File: config.mk
export PLATFORM = asap7
export DESIGN_NAME = nor_vector_sequencer
export DESIGN_NICKNAME = d
export VERILOG_FILES = /design/src/rtl/nor_vector_sequencer.sv
export SDC_FILE = /design/constraint.sdc
export NUM_CORES = 1
export LEC_CHECK = 0
export BUFFER_PORTS_ARGS = -buffer_cell BUFx2_ASAP7_75t_R
export CAP_MARGIN = 20
export CORE_UTILIZATION = 35
export CORNER = BC
export CTS_CLUSTER_SIZE = 30
export DETAILED_ROUTE_END_ITERATION = 10
export SLEW_MARGIN = 0
export SYNTH_ARGS = -nofsm -noshare
export SYNTH_HDL_FRONTEND = slang
export SYNTH_SLANG_ARGS = --single-unit
File: constraint.sdc
# times in ps, capacitances in fF
create_clock -name clk -period 220 [get_ports clk]
set_input_delay 11 -clock clk [delete_from_list [all_inputs] [get_ports clk]]
set_output_delay 11 -clock clk [all_outputs]
set_load 3 [all_outputs]
File: src/rtl/nor_vector_sequencer.sv
// Sweeps the four 2-input vectors onto a NOR gate under test, samples its output once per
// vector and reports pass/fail, a saturating mismatch count and a per-vector fail mask.
module nor_vector_sequencer #(
  parameter int HOLD_CYCLES   = 4,
  parameter int SETTLE_CYCLES = 2,
  parameter int CNT_W         = 4
) (
  input  logic             clk,
  input  logic             rst_n,
  input  logic             start,
  output logic             a,
  output logic             b,
  input  logic             f,
  output logic             busy,
  output logic             done,
  output logic             pass,
  output logic [CNT_W-1:0] err_cnt,
  output logic [3:0]       fail_mask,
  output logic [1:0]       vec_idx
);

  localparam int TIMER_W = 8;
  localparam logic [TIMER_W-1:0] SAMPLE_T = TIMER_W'(SETTLE_CYCLES - 1);
  localparam logic [TIMER_W-1:0] LAST_T   = TIMER_W'(HOLD_CYCLES - 1);

  typedef enum logic [1:0] {
    ST_IDLE  = 2'd0,
    ST_APPLY = 2'd1,
    ST_DONE  = 2'd2
  } state_t;

  state_t               state_r;
  logic [TIMER_W-1:0]   timer_r;
  logic                 sample_s;
  logic                 last_s;
  logic                 expect_s;
  logic                 mismatch_s;
  logic [1:0]           next_vec_s;

  function automatic logic [CNT_W-1:0] sat_inc(input logic [CNT_W-1:0] v);
    logic [CNT_W-1:0] max_v;
    max_v = {CNT_W{1'b1}};
    return (v == max_v) ? v : v + CNT_W'(1);
  endfunction

  // Sample/advance strobes and the comparison against the ideal NOR of the driven inputs
  always_comb begin
    sample_s   = (state_r == ST_APPLY) && (timer_r == SAMPLE_T);
    last_s     = (timer_r == LAST_T);
    expect_s   = ~(a | b);
    mismatch_s = sample_s && (f != expect_s);
    next_vec_s = vec_idx + 2'd1;
  end

  // Sweep controller: state, drive, timer and result registers
  always_ff @(posedge clk or negedge rst_n) begin
    if (!rst_n) begin
      state_r   <= ST_IDLE;
      timer_r   <= {TIMER_W{1'b0}};
      a         <= 1'b0;
      b         <= 1'b0;
      busy      <= 1'b0;
      done      <= 1'b0;
      pass      <= 1'b0;
      err_cnt   <= {CNT_W{1'b0}};
      fail_mask <= 4'b0000;
      vec_idx   <= 2'd0;
    end else begin
      done <= 1'b0;
      case (state_r)
        ST_IDLE: begin
          a    <= 1'b0;
          b    <= 1'b0;
          busy <= 1'b0;
          if (start) begin
            state_r   <= ST_APPLY;
            timer_r   <= {TIMER_W{1'b0}};
            vec_idx   <= 2'd0;
            err_cnt   <= {CNT_W{1'b0}};
            fail_mask <= 4'b0000;
            pass      <= 1'b0;
            busy      <= 1'b1;
          end else begin
            state_r <= ST_IDLE;
          end
        end
        ST_APPLY: begin
          // Sampling always precedes the last hold edge, so the two never coincide
          if (mismatch_s) begin
            err_cnt            <= sat_inc(err_cnt);
            fail_mask[vec_idx] <= 1'b1;
          end else begin
            err_cnt <= err_cnt;
          end
          if (last_s) begin
            timer_r <= {TIMER_W{1'b0}};
            if (vec_idx == 2'd3) begin
              state_r <= ST_DONE;
              busy    <= 1'b0;
              done    <= 1'b1;
              a       <= 1'b0;
              b       <= 1'b0;
              pass    <= (err_cnt == {CNT_W{1'b0}});
            end else begin
              vec_idx <= next_vec_s;
              a       <= next_vec_s[1];
              b       <= next_vec_s[0];
            end
          end else begin
            timer_r <= timer_r + TIMER_W'(1);
          end
        end
        ST_DONE: begin
          state_r <= ST_IDLE;
          a       <= 1'b0;
          b       <= 1'b0;
          busy    <= 1'b0;
        end
        default: begin
          state_r <= ST_IDLE;
          timer_r <= {TIMER_W{1'b0}};
          a       <= 1'b0;
          b       <= 1'b0;
          busy    <= 1'b0;
        end
      endcase
    end
  end

endmodule
Yosys cells after proc, flatten, opt, wreduce, memory -nomap -nowiden
Index checks and enable logic that the tools add are counted.

operators by class
  equality and inequality tests = 13
  div/mod/pow operators = 0
  shifts and indexed selects = 0
  add/subtract/negate cells = 3
  order comparisons = 2
  reduce and logical (&&, ||, !) cells = 12
  multiplexer cells = 36
  bitwise logic cells = 4
  multipliers = 0

operator list
  cell                   count
  $pmux W8 S3            1
  $mux W1                17
  $mux W4                4
  $mux W8                2
  $pmux W4 S2            2
  $reduce_and A4 Y1      3
  $mux W2                5
  $ne A2 B2 Y1 const B   5
  $add A8 B1 Y8 const B  1
  $eq A8 B1 Y1 const B   1
  $eq A8 B2 Y1 const B   1
  $pmux W2 S2            2
  $add A4 B1 Y4 const B  1
  $eq A2 B2 Y1 const B   2
  $eq A4 B4 Y1 const B   1
  $logic_not A4 Y1       1
  $or A4 B4 Y4           1
  $pmux W1 S2            2
  $reduce_and A2 Y1      2
  $logic_and A1 B1 Y1    3
  $lt A2 B3 Y1 const B   1
  $reduce_and A3 Y1      1
  $add A2 B1 Y2 const B  1
  $demux W1 S2           1
  8 further kinds        9

storage, ports and cells
  memories = 0
  latch bits = 0
  ROM bits = 0
  input port bits = 4
  flip-flop bits (word level) = 25
  bits in writable memories = 0
  logic and storage cells = 80

Logic depth before layout (Yosys ltp)
Gate-level depths: netlist of the first run.

  depth in word-level cells = 7
  gate-level depth with buffers = 6

Worst setup path after synthesis of the first run
Ideal clock, no wire load.

  path kind = register to register
  start point = reg timer_r[0]
  end point = reg timer_r[7]
  arrival time = 157.1 ps
  path buffers = 0
  clock period less this slack = 172.4 ps
  path slack = 47.6 ps
  cell stages (with the launch flop) = 5
  setup time = 15.3 ps
  required time = 204.7 ps
  cell sequence = DFFASRHQNx1 -> OR5x1 -> OR2x2 -> OR5x1 -> OAI21x1

between the ends
  cells in the longest elaborated chain, start to end = 3
  elaborated cells on any way between the ends = 4
  those cells by class = add/sub (1); eq/ne (1); mux (2)

ends and longest elaborated chain
  element                                        RTL line  RTL
  start, declared                                33        logic [TIMER_W-1:0] timer_r;
  start signal, assigned                         59        timer_r <= {TIMER_W{1'b0}};
  start signal, assigned                         77        timer_r <= {TIMER_W{1'b0}};
  start signal, assigned                         96        timer_r <= {TIMER_W{1'b0}};
  $add A8 B1 Y8 or $eq A8 B2 Y1 (tied branches)  110, 49
  $mux W8 *                                      95        if (last_s) begin
  $pmux W8 S3 *                                  70        case (state_r)

Mark *: on every way between the ends. The rest lies on a longest branch, timed or not.
A chain may end at the register's enable or synchronous reset.

Worst setup path after layout of the first run
  start point = reg state_r[0]
  end point = reg fail_mask[2]

between the ends
  cells in the longest elaborated chain, start to end = 5
  elaborated cells on any way between the ends = 9
  those cells by class = eq/ne (3); mux (1); reduce/logical (5)

ends and longest elaborated chain
  element                        RTL line  RTL
  start, declared                32        state_t state_r;
  start signal, assigned         58        state_r <= ST_IDLE;
  start signal, assigned         76        state_r <= ST_APPLY;
  start signal, assigned         84        state_r <= ST_IDLE;
  $eq A2 B1 Y1                   48, 70
  $logic_and A1 B1 Y1            48        sample_s = (state_r == ST_APPLY) && (timer_r == SAMPLE_T);
  $logic_and A1 B1 Y1            51        mismatch_s = sample_s && (f != expect_s);
  $ne A2 B2 Y1 (no line)         -
  $reduce_and A3 Y1 (no line)    -
  end signal, assigned           66        fail_mask <= 4'b0000;
  end signal, assigned           80        fail_mask <= 4'b0000;
  end signal, assigned by index  91        fail_mask[vec_idx] <= 1'b1;
  end, declared                  18        output logic [3:0] fail_mask,

Parallel ways exist; a longest one is shown, timed or not.

==> impl_metrics.yaml, run 1 <==
outcome:
  status: "completed"
layout:
  drive_gt1_share_pct: 29.7
  fin_area_um2: 24.2
  layout_common_cells: "24 x DFFASRHQNx1, 24 x TIEHIx1, 23 x BUFx2"
  antenna_cells: 0
  post-route-util_pct: 43.9
  fin_nets: 190
  syn2layout_area_growth_pct: 19.7
cts:
  numCtsBuffers: 3
  clk_path_buf_depth: 2
  clkSinkCount: 24
  cts_tree: "built"
  clk-insertion-delay-late_ps: 37
  htreeDepth: 1
  cts-root-buf: "BUFx2"
  path_clk_slew_ps: 31
  post-cts-setup-buffers: 0
floorplanning:
  core_um2: 55.1
  fp-row-count: 27
  die-area_um2: 92.2
  start_util_pct: 36.7
  die_h_um: 9.60
  die_width_um: 9.60
  io_pins: 19
synth:
  yosysWarnings: 1
  synth_seq_area_share_pct: 45.0
  yosys.cell_types.count: 34
  synthesis.area_um2: 20.2
  ys_ff_latch: 24
  syn_inst: 143
  avgSynthCellArea_um2: 0.141
worst_setup_path:
  cp_max_fo: 9
  r2r.worst_path.cells: 4
  cp.required_ps: 247
  end_kind: "register"
  worst-path-buf-inv: 1
  crit_arrival_ps: 211
  cp_cell_sequence: "INVx6 -> AND4x2 -> AND3x1 -> AO32x1"
  cp_slowest_cell: "DFFASRHQNx1"
  path_class: "register to register"
  crit-reg2reg-launch: "state_r[0]$_DFFE_PN0P_"
  crit_path_max_incr_delay_ps: 72
  r2r_slack_ps: 36
  start_kind: "register"
  critPathTopFamily: "flip-flops"
  r2r_end: "fail_mask[2]$_DFFE_PN0P_"
placement:
  dpl_cell_area_um2: 23.7
  preCtsSetupSlack_ps: 39.8
  place_hpwl_um: 298
  io_buffers: 18
  gp_congestion: 0.575
worst_hold_path:
  min_from: "start"
  min_to: "err_cnt[3]$_DFFE_PN0P_"
  holdPathStages: 3
  min_path_type: "input port to register"
timing:
  fin_setup_tns_ps: 0
  rsz0062_at_grt: "false"
  setup_violations: 0
  slew_violations: 0
  skew_ps: 3.01
  post-route-period-util_pct: 83.8
  hold_viol: 0
  slew_headroom_pct: 75.9
  worst_pin_slew_ps: 77.2
  worst_slack_ps: 35.7
  fmax_mhz: 5430
  fin_crit_ps: 184
detailed_routing:
  wirelength_um: 399
  wl_per_cell_um: 1.67
  vias_per_cell: 6.40
  dr.pass1.iters: 4
  drcViolationCount: 0
  drtIter0Drc: 22
  route.antenna.remaining_nets: 0
  num_vias: 1530
power:
  powerDensity_mw_per_mm2: 8520
  p_total_uw: 206
  leakage_uw: 0.0135
  vdd_drop_max_uv: 2210
grt:
  grt_pass1_vias: 1406
  grt_max_degree: 25
  overflow: 0
  grt_pass1_wl_um: 633
  track_usage_pct: 5.45
flow_run:
  maxCapViolations: 0
[flip-flops by register name (all words and copies together), names as in the netlist]
signal     flops
a              1
done           1
timer_r        8
vec_idx        2
err_cnt        4
b              1
state_r        2
pass           1
fail_mask      4
[final cells by class]
cell class,instances,area (um2)
timing repair buffer,20,1.46
tie,24,1.05
inverter,22,1.08
multi-input combinational,91,9.55
clock buffer,4,0.394
fill,290,30.9
tap,54,1.57
sequential,24,9.10
[worst min-delay path, delay by kind of cell]
family          cells  cell delay [ps]
simple gates        1               24
buf+inv             1               13
compound gates      1                7
[stage by stage]
step / hold slack, ps / cells
3_3_place_gp: 25.2 / 233
3_5_place_dp: 25.8 / 233
5_1_grt: 3.61 / 239
4_1_cts: 3.21 / 239
6_report: 3.52 / 239
2_1_floorplan: -5.90 / 166
[cells in the mapped netlist]
master       count  area [um2]
XNOR2x2          3       0.481
AOI211x1         1       0.175
OR5x1            2       0.233
DFFASRHQNx1     24        9.10
INVx1           20       0.875
AO221x1          1       0.146
OAI21x1          4       0.467
OA211x2          6       0.700
TIEHIx1          1      0.0437
AO21x1          16        1.40
OA33x2           1       0.146
OR3x4            1       0.131
OA21x2           7       0.714
INVx6            1       0.117
OR2x4            1       0.117
NOR2x1           3       0.262
XOR2x2           1       0.160
NAND3x1          1       0.160
OR3x1            4       0.350
AND2x2           5       0.437
AND4x2           1       0.117
AND5x1           2       0.233
AND3x4           1       0.204
AO32x1           5       0.583
BUFx4f           1       0.117
INVx4            1      0.0875
BUFx2            1      0.0729
AND3x1           5       0.437
OR4x1            3       0.306
AND4x1           3       0.306
OR2x2            2       0.175
BUFx3            3       0.262
AOI21x1          2       0.233
NAND2x1         10       0.875
[repair_timing]
| item | CTS | global route |
|---|---|---|
| gates resized for setup | 0 | 0 |
| hold buffers | 2 | 0 |
| hold endpoints to repair | 24 | 0 |
| setup endpoints to repair | 0 | 0 |
[where the power goes]
part,total (uW),internal [uW],switching (uW)
clock network,90.0,39.2,50.8
logic,12.6,3.06,9.49
registers,104,104,0
total,206,146,60.3
[layer usage]
| metal | routed length [um] | part of all wire, % | up-vias | track usage (%) |
|---|---|---|---|---|
| M7 | 0 | 0 | - | 0 |
| M6 | 0 | 0 | 0 | 0 |
| M5 | 10 | 2.5 | 0 | 1.29 |
| M4 | 29 | 7.3 | 16 | 1.60 |
| M3 | 195 | 49 | 87 | 10.9 |
| M2 | 163 | 41 | 864 | 12.7 |
| M1 | - | - | 563 | - |
[worst max path at each step]
stage | from | endpoint | slack [ps] | cells after the start
after floorplan | timer_r[0]$_DFFE_PN0P_ | timer_r[7]$_DFFE_PN0P_ | 48 | 4
after detailed placement | state_r[0]$_DFFE_PN0P_ | fail_mask[1]$_DFFE_PN0P_ | 40 | 4
after CTS | state_r[0]$_DFFE_PN0P_ | fail_mask[1]$_DFFE_PN0P_ | 37 | 4
final | state_r[0]$_DFFE_PN0P_ | fail_mask[2]$_DFFE_PN0P_ | 36 | 4
after global placement | state_r[0]$_DFFE_PN0P_ | fail_mask[1]$_DFFE_PN0P_ | 41 | 4
after global routing | state_r[0]$_DFFE_PN0P_ | fail_mask[3]$_DFFE_PN0P_ | 32 | 4
[kinds of logic (layout without fill, tap and decap cells)]
family,count (synthesis),in the layout,share of synthesized area (%)
compound gates,43,43,22.6
xor+xnor,4,4,3.17
buf+inv,27,46,7.57
flops,24,24,45.0
other cells,1,24,0.216
simple gates,44,44,21.5
(Power assumes the default switching activity.)
==> run 2: changes to the inputs <==
--- a/config.mk
+++ b/config.mk
@@ -5,6 +5,7 @@
 export SDC_FILE = /design/constraint.sdc
 export NUM_CORES = 1
 export LEC_CHECK = 0
+export ABC_AREA = 1
 export BUFFER_PORTS_ARGS = -buffer_cell BUFx2_ASAP7_75t_R
 export CAP_MARGIN = 20
 export CORE_UTILIZATION = 35
==> constraint.sdc (replaced) <==
# times in ps, capacitances in fF
create_clock -name clk -period 180 [get_ports clk]
set_input_delay 9 -clock clk [delete_from_list [all_inputs] [get_ports clk]]
set_output_delay 9 -clock clk [all_outputs]
set_load 3 [all_outputs]
==> impl_metrics.yaml, run 2 <==
cts:
  htreeDepth: 1
  clkSinkCount: 24
  clk_path_buf_depth: 2
  cts-root-buf: "BUFx2"
  cts-resized-gates: 0
  numCtsBuffers: 3
  path_clk_slew_ps: 30
  cts_tree: "built"
  clk-insertion-delay-late_ps: 37
layout:
  fin_nets: 220
  layout_common_cells: "25 x INVx1, 24 x DFFASRHQNx1, 24 x TIEHIx1"
  max_flop_register: "timer_r"
  antenna_cells: 0
  largest_reg_flops: 8
  n_fill_cell: 349
  drive_gt1_share_pct: 28.8
  mostFrequentLayoutCell: "INVx1"
  syn2layout_area_growth_pct: 23.8
  reg_top3: "timer_r x8, err_cnt x4, fail_mask x4"
grt:
  track_usage_pct: 4.64
  overflow: 0
  grt_pass1_vias: 1346
  grt_pass1_wl_um: 581
  grt_max_degree: 25
worst_setup_path:
  r2r_end: "err_cnt[2]$_DFFE_PN0P_"
  crit-reg2reg-launch: "state_r[0]$_DFFE_PN0P_"
  cp_max_fo: 9
  crit_arrival_ps: 197
  r2r.worst_path.cells: 8
  r2r_slack_ps: 6
  crit_start: "state_r[0]$_DFFE_PN0P_"
  cp.required_ps: 203
  end_kind: "register"
  path_class: "register to register"
  start_kind: "register"
power:
  vdd_drop_max_uv: 2640
  powerDensity_mw_per_mm2: 10100
  leakage_uw: 0.0165
detailed_routing:
  m2_length_um: 156
  vias_per_cell: 5.23
  wl_per_cell_um: 1.28
  dr.pass1.iters: 2
  wl_m3_um: 160
  drtIter0Drc: 21
  num_vias: 1428
  route.antenna.remaining_nets: 0
  m4_length_um: 21
  drcViolationCount: 0
  wirelength_um: 350
timing:
  post-route-period-util_pct: 96.6
  hold-worst-slack_ps: 1.46
  rsz0062_at_grt: "false"
  worst_pin_slew_ps: 78.2
  fin_setup_tns_ps: 0
  setup_violations: 0
  fin_crit_ps: 174
  slew_violations: 0
  fmax_mhz: 5750
  hold_viol: 0
  slew_headroom_pct: 75.6
  skew_ps: 3.59
outcome:
  status: "completed"
placement:
  gp_congestion: 0.503
  io_buffers: 18
  place_hpwl_um: 284
synth:
  yosysWarnings: 1
  synth_seq_area_share_pct: 41.3
  ys_ff_latch: 24
  yosys.area.top_type: "DFFASRHQNx1"
  postSynth.asyncResetShare_pct: 100
  synth_fa_ha_area_share_pct: 0
  synth-xor-area-share_pct: 1.46
  yosys.cell_types.count: 27
  synth-simple-area-share_pct: 33.3
  ys_top_cells_by_area: "DFFASRHQNx1 41%, NOR2x1 8.3%, NAND2x1 7.5%"
  avgSynthCellArea_um2: 0.138
  synthesis.area_um2: 22.0
  synthFlopType: "DFFASRHQNx1"
  synth_comb_area_leader: "simple AND/OR/NAND/NOR gates"
  synth_top_area_share_pct: 41.3
  synth_most_common_cell: "INVx1"
  synthTopCellsByCount: "25 x INVx1, 24 x DFFASRHQNx1, 21 x NOR2x1, 19 x NAND2x1, 10 x OAI21x1"
  syn_inst: 160
  synth_compound_area_share_pct: 15.2
floorplanning:
  die_h_um: 9.93
  die-area_um2: 98.6
  die_width_um: 9.93
  io_pins: 19
  core_um2: 61.7
  fp-row-count: 29
  start_util_pct: 35.7
flow_run:
  maxCapViolations: 0
worst_hold_path:
  min_path_type: "input port to asynchronous set/reset pin"
-- run 2: cell count changes in the layout (fill, tap and decap cells not counted), sizes merged, moves of 4 or more --
cell	change
NOR2	+24
NAND2	+14
BUF	+12
AO21	-9
INV	+8
AOI21	+6
OA21	-6
OA211	-6
OAI21	+6
OR3	-5
AND3	-4
NOR3	+4
-- run 2: critical path, cell delays in order (launching register included) --
cell         delay, ps
DFFASRHQNx1         52
INVx3               12
NAND2x2             10
BUFx6f              19
NOR2x1              10
NAND2x1             13
INVx1               18
NOR2x1              14
AOI21x1             10
-- run 2: cell families (layout without fill, tap and decap cells) --
logic type	Yosys count	after routing
flip-flops	24	24
AO/OA/AOI/OAI	30	30
AND/OR/NAND/NOR	69	69
other	1	24
buffers and inverters	34	66
XOR/XNOR	2	2
-- run 2: layout make-up --
type / count / area, um2 / share of cell area, %
Inverter: 30 / 1.41 / 5.19
Tie cell: 24 / 1.05 / 3.85
Multi-Input combinational cell: 101 / 11.0 / 40.3
Sequential cell: 24 / 9.10 / 33.4
Clock buffer: 4 / 0.394 / 1.44
Tap cell: 58 / 1.69 / 6.20
Timing Repair Buffer: 32 / 2.62 / 9.63
-- run 2: stage by stage --
step	util, %	power, uW	instance area (um2)	setup WS, ps	instances
6_report	44.2	276	27.3	6.09	273
5_1_grt	44.2	285	27.3	0.973	273
4_1_cts	43.9	278	27.1	2.25	272
3_5_place_dp	43.1	170	26.6	8.37	266
3_3_place_gp	43.1	170	26.6	9.05	266
2_1_floorplan	-	163	23.0	15.6	183
-- run 2: power by group --
| group | internal [uW] | switching, uW | total (uW) |
|---|---|---|---|
| logic | 5.95 | 14.7 | 20.7 |
| clock network | 47.9 | 61.8 | 110 |
| registers | 145 | 0.969 | 146 |
-- run 2: routing by layer --
metal  global-route usage [%]  share of wire, %
M7                          0                 0
M5                       2.07               3.4
M4                       1.16               6.0
M3                       8.35                46
M2                       11.2                45
M6                          0                 0
-- run 2: worst max path at each step --
stage,end
after floorplan,err_cnt[2]$_DFFE_PN0P_
after global placement,err_cnt[2]$_DFFE_PN0P_
after detailed placement,err_cnt[2]$_DFFE_PN0P_
after CTS,err_cnt[2]$_DFFE_PN0P_
after global routing,err_cnt[2]$_DFFE_PN0P_
final,err_cnt[2]$_DFFE_PN0P_
-- run 2: timing repair --
action | CTS | global route
endpoints found under the hold margin | 24 | 0
setup endpoints to repair | 0 | 1
hold buffers | 2 | 0
setup buffers | 0 | 1
==> run 3: changes to the inputs <==
--- a/config.mk
+++ b/config.mk
@@ -12,6 +12,7 @@
 export CORNER = BC
 export CTS_CLUSTER_SIZE = 30
 export DETAILED_ROUTE_END_ITERATION = 10
+export GPL_TIMING_DRIVEN = 0
 export SLEW_MARGIN = 0
 export SYNTH_ARGS = -nofsm -noshare
 export SYNTH_HDL_FRONTEND = slang
==> impl_metrics.yaml, run 3 (synthesis results as in run 2) <==
power:
  vdd_drop_max_uv: 2810
  switching_share_pct: 30.4
  comb_power_share_pct: 8.3
  p_int_uw: 174
  seqPwrFrac_pct: 58.4
  pwr-share-clk_pct: 33.3
  leakage_uw: 0.0166
  p_sw_uw: 76.0
  powerDensity_mw_per_mm2: 9200
detailed_routing:
  wirelength_um: 356
  drcViolationCount: 0
  m2_length_um: 151
  route.antenna.remaining_nets: 0
  vias_per_cell: 5.13
  drtIter0Drc: 35
  wl_per_cell_um: 1.31
  wl_m3_um: 164
  dr.pass1.iters: 3
  num_vias: 1394
  m4_length_um: 27
grt:
  grt_pass1_wl_um: 584
  grt_pass1_vias: 1300
  overflow: 0
  track_usage_pct: 4.63
  grt_max_degree: 25
outcome:
  status: "completed"
floorplanning:
  die-area_um2: 98.6
  fp-row-count: 29
  start_util_pct: 35.7
  die_h_um: 9.93
  io_pins: 19
  core_um2: 61.7
  die_width_um: 9.93
timing:
  skew_ps: 2.80
  fin_crit_ps: 172
  slew_headroom_pct: 75.4
  fmax_mhz: 5820
  worst_slack_ps: 8.05
  post-route-period-util_pct: 95.5
  rsz0062_at_grt: "false"
  fin_setup_tns_ps: 0
  slew_violations: 0
  setup_violations: 0
  hold_viol: 0
  worst_pin_slew_ps: 78.7
layout:
  post-route-util_pct: 44.0
  drive_gt1_share_pct: 29.0
  layout_common_cells: "24 x INVx1, 24 x DFFASRHQNx1, 24 x TIEHIx1"
  reg_top3: "timer_r x8, err_cnt x4, fail_mask x4"
  fin_nets: 220
  syn2layout_area_growth_pct: 23.4
  max_flop_register: "timer_r"
  final_cells: 272
  antenna_cells: 0
  largest_reg_flops: 8
worst_hold_path:
  min_path_type: "input port to asynchronous set/reset pin"
cts:
  clkSinkCount: 24
  clk_path_buf_depth: 2
  path_clk_slew_ps: 29
  htreeDepth: 1
  numCtsBuffers: 3
  cts_tree: "built"
  clk-insertion-delay-late_ps: 36
  cts-root-buf: "BUFx2"
worst_setup_path:
  crit_arrival_ps: 196
  cp_max_fo: 8
  end_kind: "register"
  path_class: "register to register"
  start_kind: "register"
  cp.required_ps: 204
placement:
  gp_congestion: 0.533
  io_buffers: 18
  preCtsSetupSlack_ps: 4.02
  dp.cells: 259
  place_hpwl_um: 277
flow_run:
  maxCapViolations: 0
## run 3: cell count changes in the layout (fill, tap and decap cells not counted)
cell    delta
BUFx3      -2
BUFx4f     +1
BUFx5      +1
BUFx8      -1
INVx1      -1
INVx2      +1
## run 3: area by class of cell
class | instances | area, um2
flip-flops and latches | 24 | 9.10
tie cells | 24 | 1.05
inverters | 30 | 1.43
plain buffers | 4 | 0.467
repair buffers | 28 | 2.22
fillers | 350 | 34.6
well taps | 58 | 1.69
multi-input cells | 101 | 11.0
clock buffers | 3 | 0.219
## run 3: final timing paths
path	startpoint	endpoint	slack (ps)	cells past startpoint
max	state_r[1]$_DFFE_PN0P_	fail_mask[1]$_DFFE_PN0P_	8	7
min	rst_n	timer_r[7]$_DFFE_PN0P_	2	3
max reg2reg	state_r[1]$_DFFE_PN0P_	fail_mask[1]$_DFFE_PN0P_	8	7
min reg2reg	fail_mask[0]$_DFFE_PN0P_	fail_mask[0]$_DFFE_PN0P_	40	1
max in group asynchronous	rst_n	vec_idx[0]$_DFFE_PN0P_	160	3
min in group clk	start	fail_mask[2]$_DFFE_PN0P_	13	4
## run 3: stage by stage
step                hold WS [ps]  power, uW  instance area (um2)
global route                3.61        258                 27.2
global placement            23.1        170                 26.0
detailed placement          23.7        170                 26.0
floorplan                  -7.90        163                 23.0
finish                      2.36        250                 27.2
CTS                         3.17        252                 26.4
## run 3: critical path, cell delays in order (launching register included)
cell	delay, ps
DFFASRHQNx1	54
AND3x1	22
BUFx5	23
INVx2	12
OAI21x1	10
BUFx3	19
NAND2x1	8
AOI21x1	9
## run 3: power groups by stage
stage          Sequential (uW)  Combinational, uW  Clock [uW]
2_1_floorplan              150               12.7           0
3_3_place_gp               150               19.9           0
3_5_place_dp               150               19.9           0
4_1_cts                    146               20.9        85.1
5_1_grt                    146               22.2        90.0
6_report                   146               20.7        83.3
## run 3: metal layers
layer  share of wire, %  vias up  track usage, %
M5                  3.7        0            2.16
M1                    -      581               -
M4                  7.6       15            1.08
M6                    0        0               0
M7                    0        -               0
M3                   46       53            8.54
M2                   42      745            11.0
## run 3: timing repair
item                       CTS  global route
gates resized for setup      0             1
hold endpoints to repair    24             0
setup endpoints to repair    0            12
hold buffers                 2             0
setup buffers                0             8
